===== src/rtl/readout_frame_builder.sv =====
// Wraps words drained from a channel FIFO into header/payload/trailer frames.
// Payload passes through combinationally; over-length payloads are truncated.
module readout_frame_builder #(
    parameter int DATA_W    = 16,
    parameter int N_CH      = 5,
    parameter int MAX_WORDS = 32
) (
    input  logic              clk,
    input  logic              reset,
    input  logic              rd_start_i,
    input  logic [2:0]        ch_sel_i,
    input  logic [DATA_W-1:0] in_data_i,
    input  logic              in_valid_i,
    input  logic              in_last_i,
    output logic              in_ready_o,
    output logic [DATA_W-1:0] out_data_o,
    output logic              out_valid_o,
    input  logic              out_ready_i,
    output logic              busy_o,
    output logic              frame_done_o,
    output logic              err_o
);

    typedef enum logic [2:0] {
        IDLE,
        HEADER,
        PAYLOAD,
        DRAIN,
        TRAILER
    } state_t;

    localparam logic [3:0] NCH_L    = 4'(N_CH);
    localparam logic [7:0] LAST_CNT = 8'(MAX_WORDS - 1);

    state_t     state_q, state_d;
    logic [2:0] ch_q, ch_d;
    logic [7:0] seq_q, seq_d;
    logic [7:0] cnt_q, cnt_d;
    logic       trunc_q, trunc_d;
    logic       err_q, err_d;
    logic       done_q, done_d;
    logic       ch_ok;

    assign ch_ok        = {1'b0, ch_sel_i} < NCH_L;
    assign busy_o       = state_q != IDLE;
    assign frame_done_o = done_q;
    assign err_o        = err_q;

    always_comb begin
        state_d     = state_q;
        ch_d        = ch_q;
        seq_d       = seq_q;
        cnt_d       = cnt_q;
        trunc_d     = trunc_q;
        err_d       = err_q;
        done_d      = 1'b0;
        out_valid_o = 1'b0;
        in_ready_o  = 1'b0;
        out_data_o  = '0;

        // A start is only legal from IDLE and for an existing channel
        if (rd_start_i && (state_q != IDLE || !ch_ok)) begin
            err_d = 1'b1;
        end

        unique case (state_q)
            IDLE: begin
                if (rd_start_i && ch_ok) begin
                    ch_d    = ch_sel_i;
                    cnt_d   = 8'd0;
                    trunc_d = 1'b0;
                    state_d = HEADER;
                end
            end
            HEADER: begin
                out_valid_o       = 1'b1;
                out_data_o[15:0]  = {4'hA, 1'b0, ch_q, seq_q};
                if (out_ready_i) begin
                    state_d = PAYLOAD;
                end
            end
            PAYLOAD: begin
                out_valid_o = in_valid_i;
                out_data_o  = in_data_i;
                in_ready_o  = out_ready_i;
                if (in_valid_i && out_ready_i) begin
                    cnt_d = 8'(cnt_q + 8'd1);
                    if (in_last_i) begin
                        state_d = TRAILER;
                    end else if (cnt_q == LAST_CNT) begin
                        trunc_d = 1'b1;
                        state_d = DRAIN;
                    end
                end
            end
            DRAIN: begin
                in_ready_o = 1'b1;
                if (in_valid_i && in_last_i) begin
                    state_d = TRAILER;
                end
            end
            TRAILER: begin
                out_valid_o      = 1'b1;
                out_data_o[15:0] = {4'hE, trunc_q, 3'b000, cnt_q};
                if (out_ready_i) begin
                    seq_d   = 8'(seq_q + 8'd1);
                    done_d  = 1'b1;
                    state_d = IDLE;
                end
            end
            default: state_d = IDLE;
        endcase
    end

    always_ff @(posedge clk) begin
        if (reset) begin
            state_q <= IDLE;
            ch_q    <= 3'd0;
            seq_q   <= 8'd0;
            cnt_q   <= 8'd0;
            trunc_q <= 1'b0;
            err_q   <= 1'b0;
            done_q  <= 1'b0;
        end else begin
            state_q <= state_d;
            ch_q    <= ch_d;
            seq_q   <= seq_d;
            cnt_q   <= cnt_d;
            trunc_q <= trunc_d;
            err_q   <= err_d;
            done_q  <= done_d;
        end
    end

endmodule


===== config.mk =====
export PLATFORM = asap7
export DESIGN_NAME = readout_frame_builder
export DESIGN_NICKNAME = d
export VERILOG_FILES = /design/src/rtl/readout_frame_builder.sv
export SDC_FILE = /design/constraint.sdc
export NUM_CORES = 1
export LEC_CHECK = 0
export BUFFER_PORTS_ARGS = -buffer_cell BUFx2_ASAP7_75t_R
export CAP_MARGIN = 15
export CORE_ASPECT_RATIO = 1.5
export CORE_MARGIN = 2.5
export CORE_UTILIZATION = 50
export CORNER = WC
export CTS_BUF_LIST = BUFx4_ASAP7_75t_R
export DETAILED_ROUTE_END_ITERATION = 10
export HOLD_SLACK_MARGIN = 6.0
export PLACE_DENSITY_LB_ADDON = 0.25
export RECOVER_POWER = 50
export SYNTH_ARGS = -nofsm -noshare
export SYNTH_HDL_FRONTEND = slang
export SYNTH_SLANG_ARGS = --single-unit

===== constraint.sdc =====
# times in ps, capacitances in fF
create_clock -name clk -period 380 [get_ports clk]
set_clock_uncertainty 15 [all_clocks]
set_input_delay 38 -clock clk [delete_from_list [all_inputs] [get_ports clk]]
set_output_delay 38 -clock clk [all_outputs]
set_load 0.5 [all_outputs]

== After elaboration in Yosys (flattened, before gate mapping) ==
Cells that the tools add are included.
Word-level totals
  register bits after elaboration: 25
  latch bits: 0
  memory bits (writable): 0
  bits in read-only memories: 0
  bits of input ports: 25
  output and inout port bits: 21
  word-level logic and storage cells: 60
  memories kept: 0
Cells by class
  add/subtract/negate cells: 2
  multiply operators: 0
  divide/modulo/power cells: 0
  magnitude comparators: 1
  equality and inequality tests: 13
  shift operators: 0
  mux-type cells: 20
  bitwise gates (word level): 1
  reduce and logical (&&, ||, !) cells: 16
Operators with widths (count)
  one-hot mux 16 bit (3 select lines): 1
  2-to-1 mux 3 bit: 7
  adder 8 x 1 -> 8 bit, second input constant: 2
  2-to-1 mux 8 bit: 2
  one-hot mux 8 bit (2 select lines): 1
  one-hot mux 3 bit (5 select lines): 1
  inequality test 2 bit, second input constant: 7
  == test 8 x 5 -> 1 bit, second input constant: 1
  == test 3 x 2 -> 1 bit, second input constant: 2
  one-hot mux 1 bit (2 select lines): 3
  AND reduction 6 bit: 1
  2-to-1 mux 1 bit: 5
  AND reduction 5 bit: 1
  logical AND 1 bit: 4
  AND reduction 2 bit: 2
  OR reduction 2 bit: 2
  == test 3 x 1 -> 1 bit, second input constant: 1
  == test 3 bit, second input constant: 1
  logical NOT 3 bit: 1
  less-than comparator 3 bit, second input constant: 1
  inequality test 3 bit, second input constant: 1
  AND reduction 3 bit: 1
  nonzero test 3 bit: 1
  nonzero test 2 bit: 1
  3 further kinds: 3

== Logic depth before layout (Yosys ltp) ==
Gate-level depths: netlist of run 1.
  depth after elaboration: 5
  depth in mapped cells: 7
  gate-level depth less buffers: 5

== Worst setup path before layout of run 1 ==
OpenSTA, ideal clock, no wires.
  kind: register -> register
  from: reg state_q[0]
  to: reg state_q[0]
  library setup time: 9.2 ps
  arrival time: 389.9 ps
  required time: 355.8 ps
  slack: -34.1 ps
  cell stages (with the launch flop): 6
  path buffers: 0
  clock period less this slack: 414.1 ps
  path through: DFFHQNx1 -> INVx1 -> AND3x1 -> AOI221x1 -> OA211x2 -> OA21x2
On the way
  cells in the longest elaborated chain, start to end: 3
  elaborated cells on any way between the ends: 13
  those cells by class: eq/ne: 10; mux: 1; reduce/logical: 2
RTL lines
  start, declared: RTL line 35  | state_t state_q, state_d;
  start signal, assigned: RTL line 125  | state_q <= state_d;
  == test 3 x 2 -> 1 bit, or another cell as far along: RTL line 66  | unique case (state_q)
  inequality test 3 bit (no source line) / inequality test 2 bit (equally long branches)
  AND reduction 6 bit (no source line)
Several ways; a longest one is shown, not always the timed one.
A chain may end at the register's enable or synchronous reset.

== Worst setup path after layout of run 1 ==
  from: reg state_q[2]
  to: out out_data_o[2]
On the way
  cells in the longest elaborated chain, start to end: 2
  elaborated cells on any way between the ends: 4
  those cells by class: eq/ne: 3; mux: 1
RTL lines
  == test 3 bit, or another cell as far along: RTL line 66
  one-hot mux 16 bit (3 select lines) (*): RTL line 66
  end, declared: RTL line 16  | output logic [DATA_W-1:0] out_data_o,
Mark *: on every way between the ends. The rest lies on a longest branch, timed or not.

==> impl_summary.log, run 1 <==
[metrics] status: finished with violations
[metrics] failing checks: setup timing
[metrics] Floorplan Core Area: 44.6 sq um
[metrics] antenna fix cells: 0
[metrics] layer with the highest usage: M3
[metrics] Clk Tree Root Cell: BUFx4_ASAP7_75t_R
[metrics] WHS Path Cells: 4
[metrics] final worst path period share: 115%
[metrics] number of clock buffers inserted by TritonCTS: 3
[metrics] CP Data Arrival Time: 382 ps
[metrics] internal power: 199 uW
[metrics] Tightest Pin Transition: 161 ps
[metrics] unrepaired setup endpoints after global routing: yes
[metrics] residual overflow from global routing: 0
[metrics] Total Power: 301 uW
[metrics] routed via count: 2,133
[metrics] GR Layer Usage M4: 3.90%
[metrics] relative area change from synthesis to final layout: 51.1%
[metrics] fraction of registers with async set or reset after synthesis: 0%
[metrics] count of maximum capacitance violations: 0
[metrics] final setup vio count: 40
[metrics] highest achievable clock rate: 2300 MHz
[metrics] Hold Vio Cnt, Final: 0
[metrics] GR Util M2: 10.6%
[metrics] First-pass DRT Iterations: 4
[metrics] final-stage net count: 312
[metrics] Worst setup SP type: register
[metrics] cells taking the most area after synthesis: DFFHQNx1_ASAP7_75t_R (32%), AO22x1_ASAP7_75t_R (9.1%), AND3x1_ASAP7_75t_R (6.1%)
[metrics] required time of the critical path: 327 ps
[metrics] Final ANT Viol Nets: 0
[metrics] register-to-register setup slack: -45 ps
[metrics] power per cell area: 8620 nW/um^2
[metrics] number of levels in the clock H-tree: 1
[metrics] DRC viols: 0
[metrics] logic gate share of total power: 65.9%
[metrics] critical-path maximum fanout: 6
[metrics] leak pwr: 557 nW
[metrics] most frequently used cell type in the post-synthesis netlist: INVx1_ASAP7_75t_R
[metrics] synthesized instance count: 195
[metrics] detailed placer's ending HPWL: 475 um
[metrics] number of library cell types mapped by synthesis: 30
[metrics] number of warning messages in the yosys log: 1
[metrics] sequential cell area: 7.29 sq um
[metrics] die outline width: 10.5 um
[metrics] # fillers: 203
[metrics] routability congestion estimate: 0.504
[metrics] CTS clock-pin slew for the worst setup and hold paths: 41 ps
[metrics] list of most frequent post-synthesis cells: INVx1_ASAP7_75t_R (30), DFFHQNx1_ASAP7_75t_R (25), AND3x1_ASAP7_75t_R (16), AO21x1_ASAP7_75t_R (16), AO22x1_ASAP7_75t_R (16)
[metrics] worst flop-to-flop path startpoint: state_q[2]$_SDFFE_PP0P_
[metrics] terminating pin of the worst hold path: state_q[0]$_SDFFE_PP0P_
[metrics] mean instance size in the synthesized netlist: 0.118 sq um
[metrics] vias in the first global route: 2,105
[metrics] switching part of the total: 33.8%
[metrics] drt total wl: 703 um
[metrics] DRT iter0 DRCs: 31
[metrics] type of the worst setup path: register to output pin
[metrics] number of port buffers: 45
[metrics] number of cells on the worst reg-to-reg path: 8
[metrics] TritonCTS clock tree: done
[metrics] post-synthesis net count: 220
[metrics] area of all placed cells without fillers: 34.9 sq um
[metrics] Yosys top cell by area: DFFHQNx1_ASAP7_75t_R
[metrics] HP Class: input pin to register
[metrics] netlist area before placement: 23.1 sq um
[metrics] overall die area: 141 sq um
[metrics] min setup slack post-route: -55.1 ps
[metrics] maximum buffer depth of the clock tree: 2
[metrics] die height: 13.3 um
[metrics] number of slew-limit violations in the final report: 0
[metrics] clock power share: 10.2%
[metrics] Hold Crit Start: reset
[metrics] Routed wire per std cell: 2.03 um
[metrics] M3 routing resource usage after global routing: 12.1%
[metrics] clock network latency to the later pin of the worst-skew pair: 78 ps
[metrics] share of cells above drive strength 1: 55.9%
[metrics] VDD IR-drop max: 4320 uV
[metrics] Worst setup EP type: output pin
[metrics] per-cell via count in the routed design: 6.16
[metrics] maximum number of pins on one net before global-route repair: 16
[metrics] sequential power share: 23.9%
[metrics] instance area at placement: 29.2 sq um
[metrics] Period minus WS final: 435 ps
[metrics] number of top-level design ports: 46
[metrics] flops & latches, synth: 25
[metrics] clock sink count: 25
[metrics] switching power: 102 uW
[metrics] share of the synthesized area in the top cell type: 31.6%
[metrics] headroom to the max-slew limit: 49.8%
[metrics] starting utilization of the core area: 51.8%
[metrics] predominant post-synthesis flop cell: DFFHQNx1_ASAP7_75t_R
[metrics] area of the multi-input gates: 14.8 sq um
[metrics] share of synthesized area occupied by flip-flops and latches: 31.6%
[metrics] global-route wire length before repair: 1060 um
[metrics] worst flop-to-flop path endpoint: cnt_q[3]$_SDFFE_PP0P_
[metrics] Core Rows: 30
[metrics] GRT Total Usage: 5.87%
[metrics] pre-CTS setup slack: -22.0 ps
==> worst max path at each step <==
stage | startpoint | to | slack [ps] | cells after the start
after floorplan | state_q[2]$_SDFFE_PP0P_ | seq_q[7]$_SDFFE_PP0P_ | -28 | 5
after global placement | state_q[0]$_SDFFE_PP0P_ | seq_q[7]$_SDFFE_PP0P_ | -15 | 5
after detailed placement | state_q[0]$_SDFFE_PP0P_ | seq_q[7]$_SDFFE_PP0P_ | -22 | 5
after CTS | state_q[1]$_SDFFE_PP0P_ | out_data_o[2] | -51 | 7
after global routing | state_q[2]$_SDFFE_PP0P_ | out_data_o[2] | -63 | 7
final | state_q[2]$_SDFFE_PP0P_ | out_data_o[2] | -55 | 7
==> logic make-up (layout without fill, tap and decap cells) <==
group	Yosys count	after routing	share of synthesized area, %
AOI/OAI and AO/OA	56	56	27.6
xor gates and xnor gates	7	7	4.92
buffers and inverters	44	134	10.7
DFF	25	25	31.6
and+or+nand+nor	63	64	25.3
==> sequential cells by signal (all words and copies together) (netlist names) <==
name and flops:
state_q 3, frame_done_o 1, trunc_q 1, ch_q 3, seq_q 8, cnt_q 8
err_o 1
==> per-layer routing <==
| metal | wire length (um) | up-vias |
|---|---|---|
| M4 | 114 | 27 |
| M2 | 221 | 1112 |
| M3 | 341 | 143 |
| M1 | - | 851 |
| M5 | 26 | 0 |
| M7 | 0 | - |
| M6 | 0 | 0 |
==> repair_timing <==
item                                   4_1_cts  5_1_grt
gates resized for setup                     75       20
endpoints found under the hold margin        6        0
gates cloned                                 2        1
pin swaps                                   24       11
setup buffers                               17        4
hold buffers                                 6        0
setup endpoints to repair                   31       40
==> power groups by stage <==
stage	Combinational, mW	Clock (mW)	Sequential [mW]
2_1_floorplan	0.0839	0	0.0758
6_report	0.198	0.0307	0.0720
4_1_cts	0.179	0.0310	0.0719
5_1_grt	0.205	0.0330	0.0722
3_5_place_dp	0.124	0	0.0756
3_3_place_gp	0.124	0	0.0755
==> placed cells by master (no fill, tap or decap), types with 2 or more instances in the layout <==
master / count
OR5x1_ASAP7_75t_R: 3
OA21x2_ASAP7_75t_R: 8
AND5x2_ASAP7_75t_R: 2
BUFx4_ASAP7_75t_R: 3
NAND2x1_ASAP7_75t_R: 4
AND3x4_ASAP7_75t_R: 3
BUFx2_ASAP7_75t_R: 57
BUFx3_ASAP7_75t_R: 22
AO21x1_ASAP7_75t_R: 16
DFFHQNx1_ASAP7_75t_R: 25
NOR2x2_ASAP7_75t_R: 3
OA211x2_ASAP7_75t_R: 4
XNOR2x2_ASAP7_75t_R: 5
AND3x1_ASAP7_75t_R: 12
AO32x1_ASAP7_75t_R: 4
OR3x1_ASAP7_75t_R: 3
NAND2x2_ASAP7_75t_R: 2
AND2x2_ASAP7_75t_R: 10
AND2x4_ASAP7_75t_R: 5
NOR2x1_ASAP7_75t_R: 9
AO22x1_ASAP7_75t_R: 11
AO22x2_ASAP7_75t_R: 5
OR2x2_ASAP7_75t_R: 2
INVx4_ASAP7_75t_R: 2
OR4x1_ASAP7_75t_R: 3
INVx1_ASAP7_75t_R: 27
BUFx6f_ASAP7_75t_R: 20
OAI21x1_ASAP7_75t_R: 4
AOI21x1_ASAP7_75t_R: 2
==> critical path, stage by stage (launching register included) <==
cell,delay (ps)
DFFHQNx1_ASAP7_75t_R,87
BUFx6f_ASAP7_75t_R,36
BUFx6f_ASAP7_75t_R,28
INVx5_ASAP7_75t_R,11
AND2x4_ASAP7_75t_R,31
AO22x1_ASAP7_75t_R,39
AO22x1_ASAP7_75t_R,41
BUFx3_ASAP7_75t_R,28
==> layout make-up <==
cell class / count / area share [%]
clock buffer: 3 / 0.878
tap: 60 / 5.01
timing repair buffer: 100 / 26.5
clock inverter: 1 / 0.167
inverter: 30 / 4.18
sequential: 25 / 20.9
multi-input combinational: 127 / 42.3
==> stage by stage <==
| stage | setup TNS [ps] | std cells | utilization, % | hold slack (ps) |
|---|---|---|---|---|
| after floorplan | -128 | 195 | - | 48.7 |
| after global placement | -105 | 314 | 65.5 | 58.6 |
| after detailed placement | -133 | 314 | 65.5 | 59.3 |
| after CTS | -1094 | 342 | 76.0 | 11.2 |
| after global routing | -1530 | 346 | 78.2 | 12.9 |
| final | -1259 | 346 | 78.2 | 12.7 |
Note: power is estimated with default switching activity, not from simulation.
==> inputs of run 2 (changes only) <==
==> constraint.sdc (replaced) <==
# times in ps, capacitances in fF
create_clock -name clk -period 380 [get_ports clk]
set_clock_uncertainty 15 [all_clocks]
set_input_delay 57 -clock clk [delete_from_list [all_inputs] [get_ports clk]]
set_output_delay 57 -clock clk [all_outputs]
set_load 0.5 [all_outputs]
==> run 2 against run 1 <==
  * The flow still finishes with violations (setup timing)
  * Clock power is 8.8% higher
  * Setup slack worse by 19 ps
  * Design area fell by 5.9%
  * Non-clock buffer count decreased by 14
  * Cell count decreased by 4.0%
  * Hold slack better by 0.61 ps
  * Critical path type unchanged
  * Critical endpoint is now out_data_o[6]
==> impl_summary.log, run 2 (synthesis results as in run 1) <==
[metrics] failing checks: setup timing (unchanged)
[metrics] register-to-register setup slack: -64 ps (was -45 ps)
[metrics] instance area at placement: 29.5 sq um (was 29.2 sq um)
[metrics] headroom to the max-slew limit: 52.2% (was 49.8%)
[metrics] count of maximum capacitance violations: 0 (unchanged)
[metrics] highest achievable clock rate: 2200 MHz (was 2300 MHz)
[metrics] Period minus WS final: 454 ps (was 435 ps)
[metrics] maximum buffer depth of the clock tree: 2 (unchanged)
[metrics] residual overflow from global routing: 0 (unchanged)
[metrics] Worst setup EP type: output pin (unchanged)
[metrics] overall die area: 141 sq um (unchanged)
[metrics] critical-path maximum fanout: 6 (unchanged)
[metrics] unrepaired setup endpoints after global routing: yes (unchanged)
[metrics] number of cells on the worst reg-to-reg path: 9 (was 8)
[metrics] number of top-level design ports: 46 (unchanged)
[metrics] Clk Tree Root Cell: BUFx4_ASAP7_75t_R (unchanged)
[metrics] CP Data Arrival Time: 382 ps (about the same)
[metrics] most common library cell in the layout ignoring fill and taps: BUFx2_ASAP7_75t_R (unchanged)
[metrics] maximum number of pins on one net before global-route repair: 16 (unchanged)
[metrics] share of cells above drive strength 1: 52.6% (was 55.9%)
[metrics] DRC viols: 0 (unchanged)
[metrics] status: finished with violations (unchanged)
[metrics] Floorplan Core Area: 44.6 sq um (unchanged)
[metrics] final-stage net count: 298 (was 312)
[metrics] die outline width: 10.5 um (unchanged)
[metrics] number of port buffers: 45 (unchanged)
[metrics] number of slew-limit violations in the final report: 0 (unchanged)
[metrics] HP Class: input pin to register (unchanged)
[metrics] DRT iter0 DRCs: 50 (was 31)
[metrics] worst flop-to-flop path endpoint: cnt_q[3]$_SDFFE_PP0P_ (unchanged)
[metrics] routed via count: 2,010 (was 2,133)
[metrics] worst flop-to-flop path startpoint: state_q[1]$_SDFFE_PP0P_ (was state_q[2]$_SDFFE_PP0P_)
[metrics] CTS clock-pin slew for the worst setup and hold paths: 42 ps (was 41 ps)
[metrics] Core Rows: 30 (unchanged)
[metrics] Final ANT Viol Nets: 0 (unchanged)
[metrics] TritonCTS clock tree: done (unchanged)
[metrics] type of the worst setup path: register to output pin (unchanged)
[metrics] power per cell area: 8670 nW/um^2 (was 8620 nW/um^2)
[metrics] leak pwr: 506 nW (was 557 nW)
[metrics] starting utilization of the core area: 51.8% (unchanged)
[metrics] final worst path period share: 119% (was 115%)
[metrics] startpoint of the most critical setup path: state_q[2]$_SDFFE_PP0P_ (unchanged)
[metrics] die height: 13.3 um (unchanged)
[metrics] GRT Total Usage: 4.92% (was 5.87%)
[metrics] Routed wire per std cell: 1.87 um (was 2.03 um)
[metrics] VDD IR-drop max: 4550 uV (was 4320 uV)
[metrics] detailed placer's ending HPWL: 480 um (was 475 um)
[metrics] critical path endpoint: out_data_o[6] (was out_data_o[2])
[metrics] Worst setup SP type: register (unchanged)
[metrics] min setup slack post-route: -74.0 ps (was -55.1 ps)
[metrics] number of levels in the clock H-tree: 1 (unchanged)
[metrics] final setup vio count: 39 (was 40)
[metrics] clock sink count: 25 (unchanged)
[metrics] routability congestion estimate: 0.530 (was 0.504)
[metrics] highest-count cells in the layout ignoring fill and taps: BUFx2_ASAP7_75t_R (52), INVx1_ASAP7_75t_R (27), DFFHQNx1_ASAP7_75t_R (25) (was BUFx2_ASAP7_75t_R (57), INVx1_ASAP7_75t_R (27), DFFHQNx1_ASAP7_75t_R (25))
[metrics] Hold Crit Start: reset (unchanged)
[metrics] vias in the first global route: 1,886 (was 2,105)
[metrics] drt total wl: 621 um (was 703 um)
[metrics] per-cell via count in the routed design: 6.05 (was 6.16)
[metrics] First-pass DRT Iterations: 3 (was 4)
[metrics] relative area change from synthesis to final layout: 42.1% (was 51.1%)
[metrics] required time of the critical path: 308 ps (was 327 ps)
[metrics] area of all placed cells without fillers: 32.8 sq um (was 34.9 sq um)
[metrics] Tightest Pin Transition: 153 ps (was 161 ps)
[metrics] antenna fix cells: 0 (unchanged)
[metrics] Hold Vio Cnt, Final: 0 (unchanged)
[metrics] number of clock buffers inserted by TritonCTS: 3 (unchanged)
[metrics] largest registers: cnt_q (8), seq_q (8) (unchanged)
[metrics] clock network latency to the later pin of the worst-skew pair: 77 ps (was 78 ps)
[metrics] share of the core filled with cells: 73.6% (was 78.2%)
[metrics] global-route wire length before repair: 894 um (was 1060 um)
[run 2: worst min path at each step]
stage | cells after the start | endpoint
6_report | 3 | err_o$_SDFFE_PP0P_
5_1_grt | 3 | err_o$_SDFFE_PP0P_
4_1_cts | 3 | err_o$_SDFFE_PP0P_
3_5_place_dp | 1 | err_o$_SDFFE_PP0P_
3_3_place_gp | 1 | err_o$_SDFFE_PP0P_
2_1_floorplan | 1 | err_o$_SDFFE_PP0P_
[run 2: cell type report]
class                      count  area, sq um
multi-input combinational    127         14.2
fill                         224         11.8
timing repair buffer          86         7.76
sequential                    25         7.29
tap                           60         1.75
inverter                      30         1.41
clock buffer                   4        0.408
[run 2: power by group]
part / internal [mW] / leakage, nW / switching [mW]
Sequential: 0.0691 / 63.8 / 0.00283
Clock: 0.0149 / 6.60 / 0.0185
Combinational: 0.106 / 436 / 0.0724
[run 2: what timing repair did]
| action | 4_1_cts | 5_1_grt |
|---|---|---|
| gates cloned | 0 | 1 |
| setup buffers | 7 | 5 |
| hold buffers | 1 | 0 |
| pin swaps | 15 | 11 |
| setup endpoints to repair | 35 | 41 |
| hold endpoints to repair | 2 | 0 |
| gates resized for setup | 30 | 36 |
[run 2: layer usage]
layer  vias up  track usage, %  routed length [um]
M1         822               -                   -
M2        1053            8.88                 210
M3         119            9.95                 297
M4          16            3.98                 100
M5           0            1.19                  13
M6           0               0                   0
M7           -               0                   0
[run 2: through the flow]
step | cells | setup slack [ps] | TNS [ps] | hold WS (ps) | total power [mW]
global route | 332 | -81.2 | -2172 | 13.5 | 0.294
floorplan | 195 | -27.6 | -128 | 61.2 | 0.160
global placement | 316 | -22.6 | -276 | 64.2 | 0.203
CTS | 328 | -82.9 | -1953 | 14.2 | 0.259
finish | 332 | -74.0 | -1864 | 13.3 | 0.284
detailed placement | 316 | -24.7 | -317 | 63.8 | 0.203
[run 2: worst max-delay path: stages, from the launching register on]
cell and delay (ps):
DFFHQNx1_ASAP7_75t_R 98, BUFx6f_ASAP7_75t_R 39, AND2x4_ASAP7_75t_R 33, BUFx6f_ASAP7_75t_R 29
AO22x1_ASAP7_75t_R 39, AO22x1_ASAP7_75t_R 39, BUFx3_ASAP7_75t_R 27
